**src/rtl/fp_add_pkg.sv**
```systemverilog
// Shared FP32 types and operand classification for the FP32 adder issue stage.
package fp_add_pkg;

    typedef struct packed {
        logic        sign;
        logic [7:0]  exp;
        logic [22:0] man;
    } fp32_t;

    typedef enum logic [2:0] {
        ZERO,
        SUB,
        NORM,
        INF,
        NAN
    } fp_cls_e;

    localparam logic [7:0] EXP_MAX = 8'hFF;

    function automatic fp_cls_e fp_classify(input fp32_t x);
        fp_cls_e cls;
        if (x.exp == 8'h00) begin
            cls = (x.man == 23'd0) ? ZERO : SUB;
        end else if (x.exp == EXP_MAX) begin
            cls = (x.man == 23'd0) ? INF : NAN;
        end else begin
            cls = NORM;
        end
        return cls;
    endfunction

endpackage

```
**src/rtl/fp_pair_fifo.sv**
```systemverilog
// Synchronous FIFO holding operand pairs; exposes occupancy as level.
module fp_pair_fifo #(
    parameter int DEPTH = 4,
    parameter int WIDTH = 64
) (
    input  logic                     clk,
    input  logic                     reset,
    input  logic                     push,
    input  logic [WIDTH-1:0]         wr_data,
    input  logic                     pop,
    output logic [WIDTH-1:0]         rd_data,
    output logic                     full,
    output logic                     empty,
    output logic [$clog2(DEPTH):0]   level
);

    localparam int AW = $clog2(DEPTH);

    logic [WIDTH-1:0] mem [DEPTH];
    logic [AW-1:0]    wr_ptr;
    logic [AW-1:0]    rd_ptr;
    logic             do_push;
    logic             do_pop;

    assign full    = (level == (AW+1)'(DEPTH));
    assign empty   = (level == '0);
    assign do_push = push && !full;
    assign do_pop  = pop && !empty;
    assign rd_data = mem[rd_ptr];

    // Storage carries no reset; validity is tracked by the pointers and level.
    always_ff @(posedge clk) begin
        if (do_push) begin
            mem[wr_ptr] <= wr_data;
        end
    end

    always_ff @(posedge clk) begin
        if (reset) begin
            wr_ptr <= '0;
            rd_ptr <= '0;
            level  <= '0;
        end else begin
            if (do_push) wr_ptr <= wr_ptr + 1'b1;
            if (do_pop)  rd_ptr <= rd_ptr + 1'b1;
            case ({do_push, do_pop})
                2'b10:   level <= level + 1'b1;
                2'b01:   level <= level - 1'b1;
                default: level <= level;
            endcase
        end
    end

endmodule

```
**src/rtl/fp_add_issue.sv**
```systemverilog
// Issue stage for the FP32 adder: buffers pairs, drives op_1/op_2/en, delays special-result flags.
// Optional FP_ADD_FTZ_EN: subnormal operands are flushed to signed zero at issue.
module fp_add_issue
    import fp_add_pkg::*;
#(
    parameter int DEPTH     = 4,
    parameter int ADDER_LAT = 3
) (
    input  logic                     clk,
    input  logic                     reset,
    input  logic                     in_valid,
    output logic                     in_ready,
    input  logic [31:0]              in_op_1,
    input  logic [31:0]              in_op_2,
    input  logic                     issue_stall,
    output logic [31:0]              op_1,
    output logic [31:0]              op_2,
    output logic                     en,
    input  logic                     val,
    output logic [$clog2(DEPTH):0]   level,
    output logic                     flag_valid,
    output logic                     flag_nan,
    output logic                     flag_inf,
    output logic                     sync_err
);

    // Handshake: a pair transfers on a rising edge where in_valid && in_ready;
    // in_ready never depends on in_valid.
    logic        full;
    logic        empty;
    logic        push;
    logic        pop;
    logic [63:0] head;
    logic [31:0] iss_1;
    logic [31:0] iss_2;

    assign in_ready = !full && !reset;
    assign push     = in_valid && in_ready;
    assign pop      = !empty && !issue_stall;

    fp_pair_fifo #(
        .DEPTH (DEPTH),
        .WIDTH (64)
    ) u_fifo (
        .clk     (clk),
        .reset   (reset),
        .push    (push),
        .wr_data ({in_op_1, in_op_2}),
        .pop     (pop),
        .rd_data (head),
        .full    (full),
        .empty   (empty),
        .level   (level)
    );

`ifdef FP_ADD_FTZ_EN
    assign iss_1 = (fp_classify(fp32_t'(head[63:32])) == SUB) ? {head[63], 31'd0} : head[63:32];
    assign iss_2 = (fp_classify(fp32_t'(head[31:0]))  == SUB) ? {head[31], 31'd0} : head[31:0];
`else
    assign iss_1 = head[63:32];
    assign iss_2 = head[31:0];
`endif

    always_ff @(posedge clk) begin
        if (reset) begin
            op_1 <= '0;
            op_2 <= '0;
            en   <= 1'b0;
        end else if (pop) begin
            op_1 <= iss_1;
            op_2 <= iss_2;
            en   <= 1'b1;
        end else begin
            en   <= 1'b0;
        end
    end

    // Flags are classified from the issued operands, so flushed subnormals count as zero.
    fp_cls_e cls_1;
    fp_cls_e cls_2;
    logic    nan_now;
    logic    inf_now;

    assign cls_1   = fp_classify(fp32_t'(op_1));
    assign cls_2   = fp_classify(fp32_t'(op_2));
    assign nan_now = en && ((cls_1 == NAN) || (cls_2 == NAN) ||
                            ((cls_1 == INF) && (cls_2 == INF) && (op_1[31] != op_2[31])));
    assign inf_now = en && !nan_now && ((cls_1 == INF) || (cls_2 == INF));

    // Each stage is {valid, nan, inf}; the last stage lines up with the adder's val.
    logic [2:0] dly [ADDER_LAT];

    always_ff @(posedge clk) begin
        if (reset) begin
            for (int i = 0; i < ADDER_LAT; i++) dly[i] <= 3'b000;
        end else begin
            dly[0] <= {en, nan_now, inf_now};
            for (int i = 1; i < ADDER_LAT; i++) dly[i] <= dly[i-1];
        end
    end

    assign flag_valid = dly[ADDER_LAT-1][2];
    assign flag_nan   = dly[ADDER_LAT-1][1];
    assign flag_inf   = dly[ADDER_LAT-1][0];

    always_ff @(posedge clk) begin
        if (reset) begin
            sync_err <= 1'b0;
        end else begin
            sync_err <= sync_err | (val ^ flag_valid);
        end
    end

endmodule
```
**config.mk**
```make
export PLATFORM = ihp-sg13g2
export DESIGN_NAME = fp_add_issue
export DESIGN_NICKNAME = d
export VERILOG_FILES = /design/src/rtl/fp_add_pkg.sv /design/src/rtl/fp_pair_fifo.sv /design/src/rtl/fp_add_issue.sv
export SDC_FILE = /design/constraint.sdc
export NUM_CORES = 1
export LEC_CHECK = 0
export BUFFER_PORTS_ARGS = -buffer_cell sg13g2_buf_4
export CORE_AREA = 25 25 267 246
export CTS_BUF_LIST = sg13g2_buf_16
export CTS_CLUSTER_SIZE = 6
export DETAILED_ROUTE_END_ITERATION = 10
export DIE_AREA = 0 0 292 271
export PLACE_DENSITY = 0.74
export SYNTH_ARGS = -nofsm -noshare
export SYNTH_HDL_FRONTEND = slang
export SYNTH_SLANG_ARGS = --single-unit
```
**constraint.sdc**
```tcl
create_clock -name clk -period 2.2 [get_ports clk]
set_clock_uncertainty 0.1 [all_clocks]
set_input_delay 0.22 -clock clk [delete_from_list [all_inputs] [get_ports clk]]
set_output_delay 0.22 -clock clk [all_outputs]
set_load 0.02 [all_outputs]
```
### Word level (Yosys, flattened, before mapping)

Memory sizes are Yosys's and may differ from the RTL's. A register that Yosys moved wholly into a read port is not among the register bits.
Cells that the tools add are included.

| storage, ports and cells | value |
|---|---|
| bits in registers | 9 |
| output and inout port bits | 73 |
| bits of input ports | 69 |
| RAM bits | 265 |
| memories | 2 |

| operators by class | value |
|---|---|
| reductions and logical operators | 24 |
| equality and inequality tests | 10 |
| mux-type cells | 18 |
| bitwise gates (word level) | 5 |
| add/subtract/negate cells | 4 |

Memory list:

| name | depth | bits a word | read ports | clocked after memory_dff | wr ports | RTL line | source |
|---|---|---|---|---|---|---|---|
| u_fifo.mem | 4 | 64 | 1 | 1 | 1 | fp_pair_fifo.sv:19 | `logic [WIDTH-1:0] mem [DEPTH];` |
| dly | 3 | 3 | 3 | 0 | 3 | fp_add_issue.sv:91 | `logic [2:0] dly [ADDER_LAT];` |

Operators by type and width:

| operator | count |
|---|---|
| zero test 23 bit | 2 |
| 2-to-1 mux 3 bit | 9 |
| == test 8 bit (second input constant) | 2 |
| zero test 8 bit | 2 |
| logical AND 1 bit | 10 |
| == test 3 bit (second input constant) | 3 |
| 2-to-1 mux 1 bit | 8 |
| == test 3 x 2 -> 1 bit (second input constant) | 2 |
| one-hot mux 3 bit (2 select lines) | 1 |
| zero test 1 bit | 5 |
| adder 2 x 1 -> 2 bit (second input constant) | 2 |
| OR 1 bit | 4 |
| adder 3 x 1 -> 3 bit (second input constant) | 1 |
| zero test 3 bit | 1 |
| logical OR 1 bit | 3 |
| subtractor 3 x 1 -> 3 bit (second input constant) | 1 |
| == test 2 x 1 -> 1 bit (second input constant) | 1 |
| == test 2 bit (second input constant) | 1 |
| nonzero test 2 bit | 1 |
| != test 1 bit | 1 |
| bitwise XOR 1 bit | 1 |

### Depth between registers and ports, before layout

Gate-level depths: netlist of the first run.

| logic depth | value |
|---|---|
| depth after elaboration | 13 |
| depth in mapped cells | 10 |
| gate-level depth less buffers | 5 |

### Modules after synthesis

Synthesis of the first run repeated with hierarchy kept, for this count alone.

| unflattened totals | value |
|---|---|
| cells, all modules | 1,019 |
| area, all modules | 27,613.3 µm² |

By module, submodules not included:

| module | cells each | area each (µm²) | seq. area each (µm²) | times used |
|---|---|---|---|---|
| fp_pair_fifo | 679 | 21,636.7 | 12,982.0 | 1 |
| fp_add_issue | 340 | 5,976.6 | 3,674.2 | 1 |

### Worst setup path before layout of the first run

Ideal clock, no wire load.

| path | value |
|---|---|
| path kind | register to register |
| from | register u_fifo.level[1] |
| to | memory u_fifo.mem[0][10] |
| cell stages (with the launch flop) | 10 |
| library setup time | 0.118 ns |
| path slack | 0.785 ns |
| arrival | 1.197 ns |
| buffers on the path | 4 |
| cells stage by stage | dfrbpq_1 -> buf_8 -> nor2_2 -> a21oi_2 -> and2_2 -> buf_8 -> nand3b_1 -> buf_8 -> buf_16 -> mux2_1 |

| on the way | value |
|---|---|
| cells in the longest elaborated chain, start to end | 7 |

Ends and longest elaborated chain:

| item | RTL line | source |
|---|---|---|
| from (decl) | fp_pair_fifo.sv:14 | `output logic [$clog2(DEPTH):0] level` |
| from (signal assigned) | fp_pair_fifo.sv:47 | `2'b10: level <= level + 1'b1;` |
| from (signal assigned) | fp_pair_fifo.sv:48 | `2'b01: level <= level - 1'b1;` |
| from (signal assigned) | fp_pair_fifo.sv:49 | `default: level <= level;` |
| == test 3 bit | fp_pair_fifo.sv:25 | `assign full = (level == (AW+1)'(DEPTH));` |
| zero test 1 bit | fp_add_issue.sv:37 | `assign in_ready = !full && !reset;` |
| logical AND 1 bit | fp_add_issue.sv:37 |  |
| named net in_ready | fp_add_issue.sv:12 | `output logic in_ready,` |
| logical AND 1 bit | fp_add_issue.sv:38 | `assign push = in_valid && in_ready;` |
| logical AND 1 bit | fp_pair_fifo.sv:27 | `assign do_push = push && !full;` |
| 2-to-1 mux 1 bit | fp_pair_fifo.sv:33 | `if (do_push) begin` |
| 2-to-1 mux 1 bit (implied by the code) | fp_pair_fifo.sv:34 | `mem[wr_ptr] <= wr_data;` |
| to (decl) | fp_pair_fifo.sv:19 |  |

The timed path passes the listed nets, and every way through them passes these cells.

### Worst setup path after layout of the first run

| path | value |
|---|---|
| from | register u_fifo.level[1] |
| to | memory u_fifo.mem[0][16] |

| on the way | value |
|---|---|
| cells in the longest elaborated chain, start to end | 7 |

Ends and longest elaborated chain:

| item | RTL line |
|---|---|
| == test 3 bit (*) | fp_pair_fifo.sv:25 |
| zero test 1 bit (*) | fp_pair_fifo.sv:27, fp_add_issue.sv:37 |
| logical AND 1 bit | fp_add_issue.sv:37 |
| logical AND 1 bit | fp_add_issue.sv:38 |
| logical AND 1 bit (*) | fp_pair_fifo.sv:27 |
| 2-to-1 mux 1 bit (*) | fp_pair_fifo.sv:33 |
| 2-to-1 mux 1 bit (implied by the code) (*) | fp_pair_fifo.sv:34 |

Mark *: on every way between the ends. The rest lies on a longest branch, timed or not.

==> key figures, run 1 <==
Run status
  – Outcome: complete, but fails checks
  – Failing checks: fanout limit

Pwr
  – Sw Pwr: between 3 and 4 mW
  – Clock share of power: 0.354
  – Total power draw: roughly 21 mW
  – P_int: 17.1 mW
  – Logic gate share of total power: 0.150
  – Switch share: 0.188
  – Sequential share of power: 0.496
  – Power per Cell Area: 587 mW/mm^2
  – Leak: 1390 nW
  – Maximum VDD drop: between 7000 and 8000 uV

Placement
  – RD Place Congestion: 0.532
  – Pre-CTS WS: approximately 420 ps
  – DP HPWL: 37.6 mm
  – Number of port buffers: around 140

Logic synthesis
  – Multiplexer share of the synthesized area: 0.258
  – Xor-xnor portion of the synthesized cell area: 0.00369
  – YS warnings: 2
  – Simple-Gate Fraction of Synth Area: 0.0537
  – Post-synthesis register bit count: about 340
  – Syn_area_per_cell: about 27 sq um
  – Post-synthesis compound-gate area fraction: 0.0252
  – Synth unique cells: 31
  – Seq/Total Area, Yosys: 0.601
  – Mapped Area: about 0.028 sq mm
  – Largest family of logic cells by synthesized area: multiplexers
  – Gate Count Post-Synth: around 1,000

Global routing
  – First-pass GRT wire length: between 70 and 80 mm
  – Largest net degree at the start of global routing: 17
  – Initial antenna violation count: 1
  – Tot GR Track Use: 0.0830
  – Vias in the first global route: just over 10,000
  – Gr ovfl total: 0

Clock network
  – H-tree levels: 4
  – CTS Sinks: approximately 340
  – Max clock buf depth: 3
  – CTS Buf Count: between 70 and 80
  – Setup Fix Bufs, Post-CTS: 0
  – Root Driver: buf_16
  – Hold-fix buffers, CTS: 56
  – CTS clk-pin slew, worst paths: about 20 ps
  – CTS tree: built
  – Post_cts resized: 0
  – Later-pin clock latency in the skew report: approximately 300 ps

Finish
  – Layout cell share with drive strength beyond 1: 0.155
  – ANT cells: 0
  – Area used by multi-input combinational logic: 0.00938 sq mm
  – Nets@finish: between 1,500 and 2,000
  – Commonest non-fill, non-tap cells in the layout: 338 x dfrbpq_1, 338 x tiehi, 257 x mux2_1, 151 x buf_4, 133 x nand2_1
  – Area growth, synth to finish: 30.5%
  – Fill count: approximately 2,200
  – FF+latch area: 0.0166 sq mm

Routing
  – DRC: 0
  – DRT Wirelength: 49.8 mm
  – DR vias/cell: between 5 and 6
  – Drt first pass iters: 4
  – Via count: approximately 9,200
  – Initial DRC Count: between 300 and 400
  – WL/cell: 30.1 um
  – Antenna-violating nets left: 0

Setup path
  – Startpoint class of the critical path: flop
  – R2R setup slack: 420 ps
  – Worst endpoint data arrival time: 1860 ps
  – Crit path max-delay family: simple AND/OR/NAND/NOR gates
  – CP Cell Sequence: nor2_2 > a21oi_2 > and2_2 > nand3b_1 > buf_2 > buf_4 > mux2_1
  – Crit-path max FO: 8
  – Slowest-stage cell, CP: nand3b_1
  – Crit path kind: reg2reg
  – Crit. End Element: flop
  – Worst Path Required: 2280 ps
  – CP max stage delay: roughly 400 ps
  – Crit path buf inv count: 2

STA
  – Setup_tns: 0 ps
  – Max Clk Rate: about 560 MHz
  – Final Max Tran Viols: 0
  – Worst-margin pin slew: 487 ps
  – Worst setup margin: roughly 420 ps
  – Final Hold Viols: 0
  – Slew HR: 0.806
  – Max-fanout violation count: 1
  – Fin Hold WS: around 29 ps
  – Final period utilization: 0.810
  – RSZ-0062 raised after global routing: false
  – Final Setup Violations: 0
  – Fin crit period: 1780 ps

Hold path
  – HP Class: in2reg

Die
  – Chip height: about 270 um
  – Well Taps: 0
  – IO Pins: 142
  – Chip width: about 290 um
  – Starting density of the core: 0.521
  – Full die area: between 0.07 and 0.08 sq mm
  – FP Rows: 58
  – Core Region: between 0.05 and 0.06 sq mm

Flow run
  – Max-cap violations: 0
## power groups by stage
| stage | clock (mW) | combinational, mW | sequential, mW |
|---|---|---|---|
| global placement | 0 | 3.06 | 10.5 |
| CTS | 7.51 | 3.19 | 10.5 |
| global route | 7.77 | 3.42 | 10.6 |
| detailed placement | 0 | 3.10 | 10.5 |
| floorplan | 0 | 2.17 | 10.4 |
| finish | 7.47 | 3.17 | 10.5 |
## worst reg2reg max path, delay by kind of cell (launching register included)
| family | cells | stage delay (ps) |
|---|---|---|
| AO/OA/AOI/OAI | 1 | 110 |
| multiplexers | 1 | 150 |
| AND/OR/NAND/NOR | 3 | 640 |
| flip-flops | 1 | 260 |
| buffers and inverters | 2 | 410 |
## stage by stage
step | utilization | std cells | area (sq um)
global route | 0.679 | 1655 | 36000
global placement | 0.592 | 1516 | 31300
CTS | 0.679 | 1654 | 35900
floorplan | - | 1343 | 30000
finish | 0.679 | 1655 | 36000
detailed placement | 0.592 | 1516 | 31300
## state kept, by name, summed over array words and instances, names as in the netlist
register / flops
u_fifo.wr_ptr: 2
en: 1
u_fifo.rd_ptr: 2
op_1: 32
dly: 9
sync_err: 1
op_2: 32
u_fifo.level: 3
u_fifo.mem: 256
## Yosys cell counts
cell / count / share of area
or3_1: 1 / 0.00046
a21oi_1: 68 / 0.022
mux4_1: 64 / 0.088
buf_4: 4 / 0.0021
mux2_1: 257 / 0.17
xor2_1: 1 / 0.00053
xnor2_1: 6 / 0.0032
buf_2: 20 / 0.0066
a21oi_2: 1 / 0.00053
and2_1: 1 / 0.00033
nand3b_1: 2 / 0.00092
dfrbpq_1: 338 / 0.60
nor3_1: 5 / 0.0016
nand3_1: 4 / 0.0013
and4_1: 2 / 0.0011
buf_8: 5 / 0.0043
a22oi_1: 2 / 0.00079
nor2_2: 1 / 0.00039
a221oi_1: 1 / 0.00053
o21ai_1: 3 / 0.00099
buf_1: 19 / 0.0050
and2_2: 1 / 0.00039
nor4_1: 11 / 0.0043
tiehi: 1 / 0.00026
nand2_1: 133 / 0.035
buf_16: 24 / 0.039
nor2b_1: 7 / 0.0023
nor2_1: 11 / 0.0029
or2_1: 2 / 0.00066
inv_1: 6 / 0.0012
nand4_1: 5 / 0.0020
## kinds of logic (layout without fill, tap and decap cells)
logic type | Yosys count | after routing
XOR/XNOR | 7 | 7
flip-flops | 338 | 338
AO/OA/AOI/OAI | 75 | 75
buffers and inverters | 78 | 390
AND/OR/NAND/NOR | 186 | 186
other | 1 | 338
multiplexers | 321 | 321
## area by class of cell
cell class	count	area share
inverter	6	0.000908
clock inverter	1	0.000303
sequential	338	0.460
tie	338	0.0682
multi-input combinational	589	0.261
timing repair buffer	302	0.107
clock buffer	81	0.102
## layer usage
layer   global-route usage  up-vias  routed length (um)
Metal1                   -     4939                   -
Metal2               0.203     4189               26800
Metal3               0.136       76               22400
Metal4                   0        0                 602
Metal5                   0        -                   0
## final timing paths
check / startpoint / cells after the start / end
setup / recovery: u_fifo.level[1] / 7 / u_fifo.mem[0][16]
hold / removal: in_op_2[11] / 2 / u_fifo.mem[0][11]
setup reg to reg: u_fifo.level[1] / 7 / u_fifo.mem[0][16]
hold reg to reg: dly[0][2] / 1 / dly[0][5]
No activity file was read; power rests on OpenSTA's default activity.
==> inputs of run 2 (changes only) <==
- PLACE_DENSITY: 0.74 -> 0.77
- clock period: 2.2 -> 1.6 ns (I/O delays scaled with it)
==> key figures, run 2 (synthesis gave the netlist of run 1 again) <==
Routing
  – DRT Wirelength: between 50 and 60 mm
  – DR vias/cell: about 5.5
  – Antenna-violating nets left: 0
  – Via count: approximately 9,200
  – DRC: 0
  – Drt first pass iters: 4
  – WL/cell: approximately 30 um
  – Initial DRC Count: around 350

Pwr
  – Maximum VDD drop: roughly 9000 uV
  – Clock share of power: 0.353
  – P_int: ~24 mW
  – Sequential share of power: 0.494
  – Total power draw: just under 30 mW
  – Sw Pwr: roughly 5.5 mW
  – Switch share: 0.189
  – Leak: approximately 1400 nW
  – Power per Cell Area: about 800 mW/mm^2
  – Logic gate share of total power: 0.153

STA
  – Max-fanout violation count: 1
  – RSZ-0062 raised after global routing: false
  – Worst-margin pin slew: approximately 420 ps
  – Fin Hold WS: between 70 and 80 ps
  – Setup_tns: 0 ps
  – Final Hold Viols: 0
  – Final Setup Violations: 0
  – Final period utilization: 0.938
  – Fin crit period: around 1500 ps
  – Slew HR: 0.832
  – Max Clk Rate: 666 MHz
  – Final Max Tran Viols: 0

Die
  – FP Rows: between 50 and 60
  – Well Taps: 0
  – Starting density of the core: 0.521
  – Full die area: 0.0791 sq mm
  – Chip height: between 200 and 300 um
  – Chip width: 292 um
  – IO Pins: approximately 140
  – Core Region: between 0.05 and 0.06 sq mm

Clock network
  – CTS clk-pin slew, worst paths: 20 ps
  – CTS Buf Count: 74
  – Root Driver: buf_16
  – CTS tree: built
  – Max clock buf depth: 3
  – Later-pin clock latency in the skew report: 300 ps
  – CTS Sinks: roughly 340
  – H-tree levels: 4

Finish
  – Area growth, synth to finish: 31.7%
  – Area used by multi-input combinational logic: 0.00938 sq mm
  – Nets@finish: 1,739
  – Biggest register: u_fifo.mem
  – ANT cells: 0
  – Fill count: approximately 2,200
  – FF+latch area: approximately 0.017 sq mm
  – Top Registers: u_fifo.mem: 256 flops, op_1: 32 flops, op_2: 32 flops
  – Post-layout util: 0.686
  – Layout cell share with drive strength beyond 1: 0.162
  – Commonest non-fill, non-tap cells in the layout: 338 x dfrbpq_1, 338 x tiehi, 257 x mux2_1, 154 x buf_4, 133 x nand2_1
  – Flip-flop count of the largest register after layout: approximately 260

Placement
  – Number of port buffers: roughly 140
  – RD Place Congestion: around 0.54
  – DP HPWL: 37.9 mm

Setup path
  – Crit path kind: reg2reg
  – CP max stage delay: 250 ps
  – Worst Path Required: between 1500 and 2000 ps
  – Startpoint class of the critical path: flop
  – Launching point of the worst reg2reg path: u_fifo.level[0]
  – R2R setup slack: 100 ps
  – Crit. End Element: flop
  – Critical path destination: u_fifo.mem[2][0]
  – R2R cell count: 7
  – Crit-path max FO: 8
  – Crit. Startpoint: u_fifo.level[0]
  – CP Cell Sequence: nor2_2 > a21oi_2 > and2_2 > nand3_1 > buf_4 > buf_1 > mux2_1
  – Slowest-stage cell, CP: dfrbpq_1
  – Reg2Reg Capture Point: u_fifo.mem[2][0]
  – Worst endpoint data arrival time: approximately 1600 ps

Global routing
  – Vias in the first global route: 10,400
  – Largest net degree at the start of global routing: 17
  – Initial antenna violation count: 0
  – Tot GR Track Use: 0.0843
  – Gr ovfl total: 0
  – First-pass GRT wire length: just under 80 mm

Hold path
  – HP Class: in2reg

Run status
  – Outcome: complete, but fails checks
  – Failing checks: fanout limit

Flow run
  – Max-cap violations: 0
-- run 2: cell types whose count changed in the layout (fill, tap and decap cells not counted) --
cell | before | now
buf_1 | 73 | 69
buf_8 | 1 | 4
buf_2 | 20 | 28
dlygate4sd3_1 | 57 | 68
buf_4 | 151 | 154
-- run 2: through the flow --
stage                     std cells  area [sq um]  worst slack, ps
after CTS                      1676         36300             67.9
after global placement         1526         31500             93.5
after detailed placement       1526         31500             72.9
after global routing           1676         36300             7.01
final                          1676         36300             99.4
after floorplan                1343         30000              185
-- run 2: worst min-delay path by stage --
stage | from | end | slack [ps] | depth (start not counted)
final | in_valid | u_fifo.level[2] | 70 | 4
after global routing | in_valid | u_fifo.wr_ptr[0] | 60 | 4
after CTS | in_valid | u_fifo.level[2] | 20 | 4
after detailed placement | dly[0][5] | dly[0][8] | 150 | 1
after global placement | dly[0][0] | dly[0][3] | 150 | 1
after floorplan | dly[0][0] | dly[0][3] | 150 | 1
-- run 2: metal layers --
layer   up-vias  track usage  wire, um
Metal1     4971            -         -
Metal2     4138        0.201     26600
Metal3       50        0.142     23200
Metal4        0     0.000491       459
Metal5        -            0         0
-- run 2: what timing repair did --
action,in CTS,in global routing
gates resized for setup,0,5
endpoints found under the hold margin,258,0
hold buffers,68,0
setup buffers,0,0
setup endpoints to repair,0,31
-- run 2: power by group through the flow --
stage                     Sequential (mW)  Combinational [mW]  Clock, mW
after CTS                            14.4                4.48       10.4
after global placement               14.4                4.26          0
after detailed placement             14.5                4.33          0
final                                14.4                4.45       10.3
after floorplan                      14.4                2.98          0
after global routing                 14.5                4.81       10.7
-- run 2: layout make-up --
| type | count | share of cell area |
|---|---|---|
| flip-flops and latches | 338 | 0.456 |
| multi-input cells | 589 | 0.258 |
| repair buffers | 323 | 0.116 |
| clock buffers | 81 | 0.101 |
| tie cells | 338 | 0.0676 |
| inverters | 6 | 0.000900 |
| clock inverters | 1 | 0.000300 |
-- run 2: worst max-delay path, delay by kind of cell, from the launching register on --
kind | cells | cell delay, ps
AO/OA/AOI/OAI | 1 | 110
buffers and inverters | 2 | 360
flip-flops | 1 | 250
multiplexers | 1 | 180
AND/OR/NAND/NOR | 3 | 380
==> inputs of run 3 (changes only) <==
- SETUP_SLACK_MARGIN: unset -> 0.2
==> key figures, run 3 (synthesis gave the netlist of run 1 again) <==
Run status
  – Outcome: complete, but fails checks
  – Failing checks: fanout limit

Global routing
  – Tot GR Track Use: 0.0851
  – Initial antenna violation count: 0
  – First-pass GRT wire length: about 78 mm
  – Global routing usage on Metal3: 0.139
  – Vias in the first global route: approximately 10,000
  – Gr ovfl total: 0
  – Metal4 usage: 0.000328
  – Largest net degree at the start of global routing: 17
  – GRT busiest layer: Metal2
  – GR Util Metal2: 0.207

STA
  – Slew HR: 0.839
  – Max-fanout violation count: 1
  – Final Hold Viols: 0
  – Worst setup margin: 240 ps
  – Fin crit period: about 1400 ps
  – Final Setup Violations: 0
  – Worst-margin pin slew: between 400 and 500 ps
  – RSZ-0062 raised after global routing: true
  – Max Clk Rate: ~740 MHz
  – Final Max Tran Viols: 0
  – Final period utilization: 0.850
  – Setup_tns: 0 ps

Die
  – Well Taps: 0
  – Chip width: 292 um
  – IO Pins: around 140
  – Core Region: roughly 0.053 sq mm
  – Full die area: 0.0791 sq mm
  – Starting density of the core: 0.521
  – FP Rows: 58
  – Chip height: 271 um

Finish
  – Top Registers: u_fifo.mem: 256 flops, op_1: 32 flops, op_2: 32 flops
  – Nets@finish: approximately 1,800
  – Area growth, synth to finish: 33.1%
  – Biggest register: u_fifo.mem
  – Flip-flop count of the largest register after layout: around 260
  – Fill count: about 2,200
  – Layout cell share with drive strength beyond 1: 0.179
  – Commonest non-fill, non-tap cells in the layout: 338 x tiehi, 336 x dfrbpq_1, 257 x mux2_1, 163 x buf_4, 133 x nand2_1
  – Commonest non-fill, non-tap cell in the layout: tiehi
  – ANT cells: 0

Setup path
  – Startpoint class of the critical path: flop
  – Crit-path max FO: 6
  – Worst endpoint data arrival time: between 1000 and 1500 ps
  – Crit path kind: reg2reg
  – Worst Path Required: between 1500 and 2000 ps
  – Crit. End Element: flop

Routing
  – Via count: 9,457
  – Drt first pass iters: 5
  – Initial DRC Count: between 300 and 400
  – DRT Wirelength: 51.4 mm
  – WL/cell: 30.3 um
  – DR vias/cell: between 5 and 6
  – Antenna-violating nets left: 0
  – DRC: 0

Pwr
  – Leak: 1360 nW
  – Maximum VDD drop: about 7300 uV
  – Power per Cell Area: ~800 mW/mm^2

Clock network
  – CTS Buf Count: 74
  – H-tree levels: 4
  – Root Driver: buf_16
  – Later-pin clock latency in the skew report: ~300 ps
  – Max clock buf depth: 3
  – CTS Sinks: roughly 340
  – CTS clk-pin slew, worst paths: ~20 ps
  – CTS tree: built

Placement
  – RD Place Congestion: around 0.53
  – DP HPWL: between 30 and 40 mm
  – Number of port buffers: approximately 140
  – Pre-CTS WS: 42.3 ps

Hold path
  – HP Class: in2reg

Flow run
  – Max-cap violations: 0
[run 3: repair_timing]
action | 4_1_cts | 5_1_grt
setup buffers | 5 | 12
pin swaps | 3 | 3
gates resized for setup | 26 | 32
hold buffers | 68 | 0
hold endpoints to repair | 258 | 0
setup endpoints to repair | 213 | 271
[run 3: final cells by class]
cell class	instances	area [sq um]	area share
inverters	6	32.7	0.000890
repair buffers	341	4560	0.124
flip-flops and latches	338	16600	0.451
tie cells	338	2450	0.0669
clock inverters	3	21.8	0.000593
multi-input cells	589	9390	0.256
clock buffers	81	3670	0.100
[run 3: worst paths after layout]
| check | startpoint | slack (ps) | cells past startpoint | to |
|---|---|---|---|---|
| setup reg to reg | u_fifo.level[1] | 240 | 8 | u_fifo.mem[1][9] |
| hold reg to reg | dly[0][0] | 160 | 1 | dly[0][3] |
| hold / removal | in_valid | 70 | 4 | u_fifo.level[0] |
| setup / recovery | u_fifo.level[1] | 240 | 8 | u_fifo.mem[1][9] |
[run 3: metrics by stage]
stage	hold WS [ps]	power, mW	area, sq um	cells	util
3_3_place_gp	148	18.7	31500	1527	0.596
3_5_place_dp	150	18.9	31500	1527	0.596
2_1_floorplan	146	17.3	30000	1343	-
5_1_grt	75.7	30.2	36700	1696	0.693
4_1_cts	33.7	29.3	36500	1684	0.689
6_report	70.4	29.3	36700	1696	0.693
[run 3: where the power goes]
part	switching (mW)	internal [mW]
clock network	2.96	7.34
registers	0.693	13.7
logic	1.90	2.71
[run 3: worst max-delay path, stage by stage (launching register included)]
cell	delay [ps]
dfrbpq_2	210
nor2_2	40
a21oi_2	90
and2_2	160
nand3b_1	130
buf_2	120
buf_4	100
buf_2	130
mux2_1	150
[run 3: routing by layer]
metal	up-vias	routed length, um
Metal1	5010	-
Metal2	4340	27700
Metal3	105	23100
Metal4	2	635
Metal5	-	6
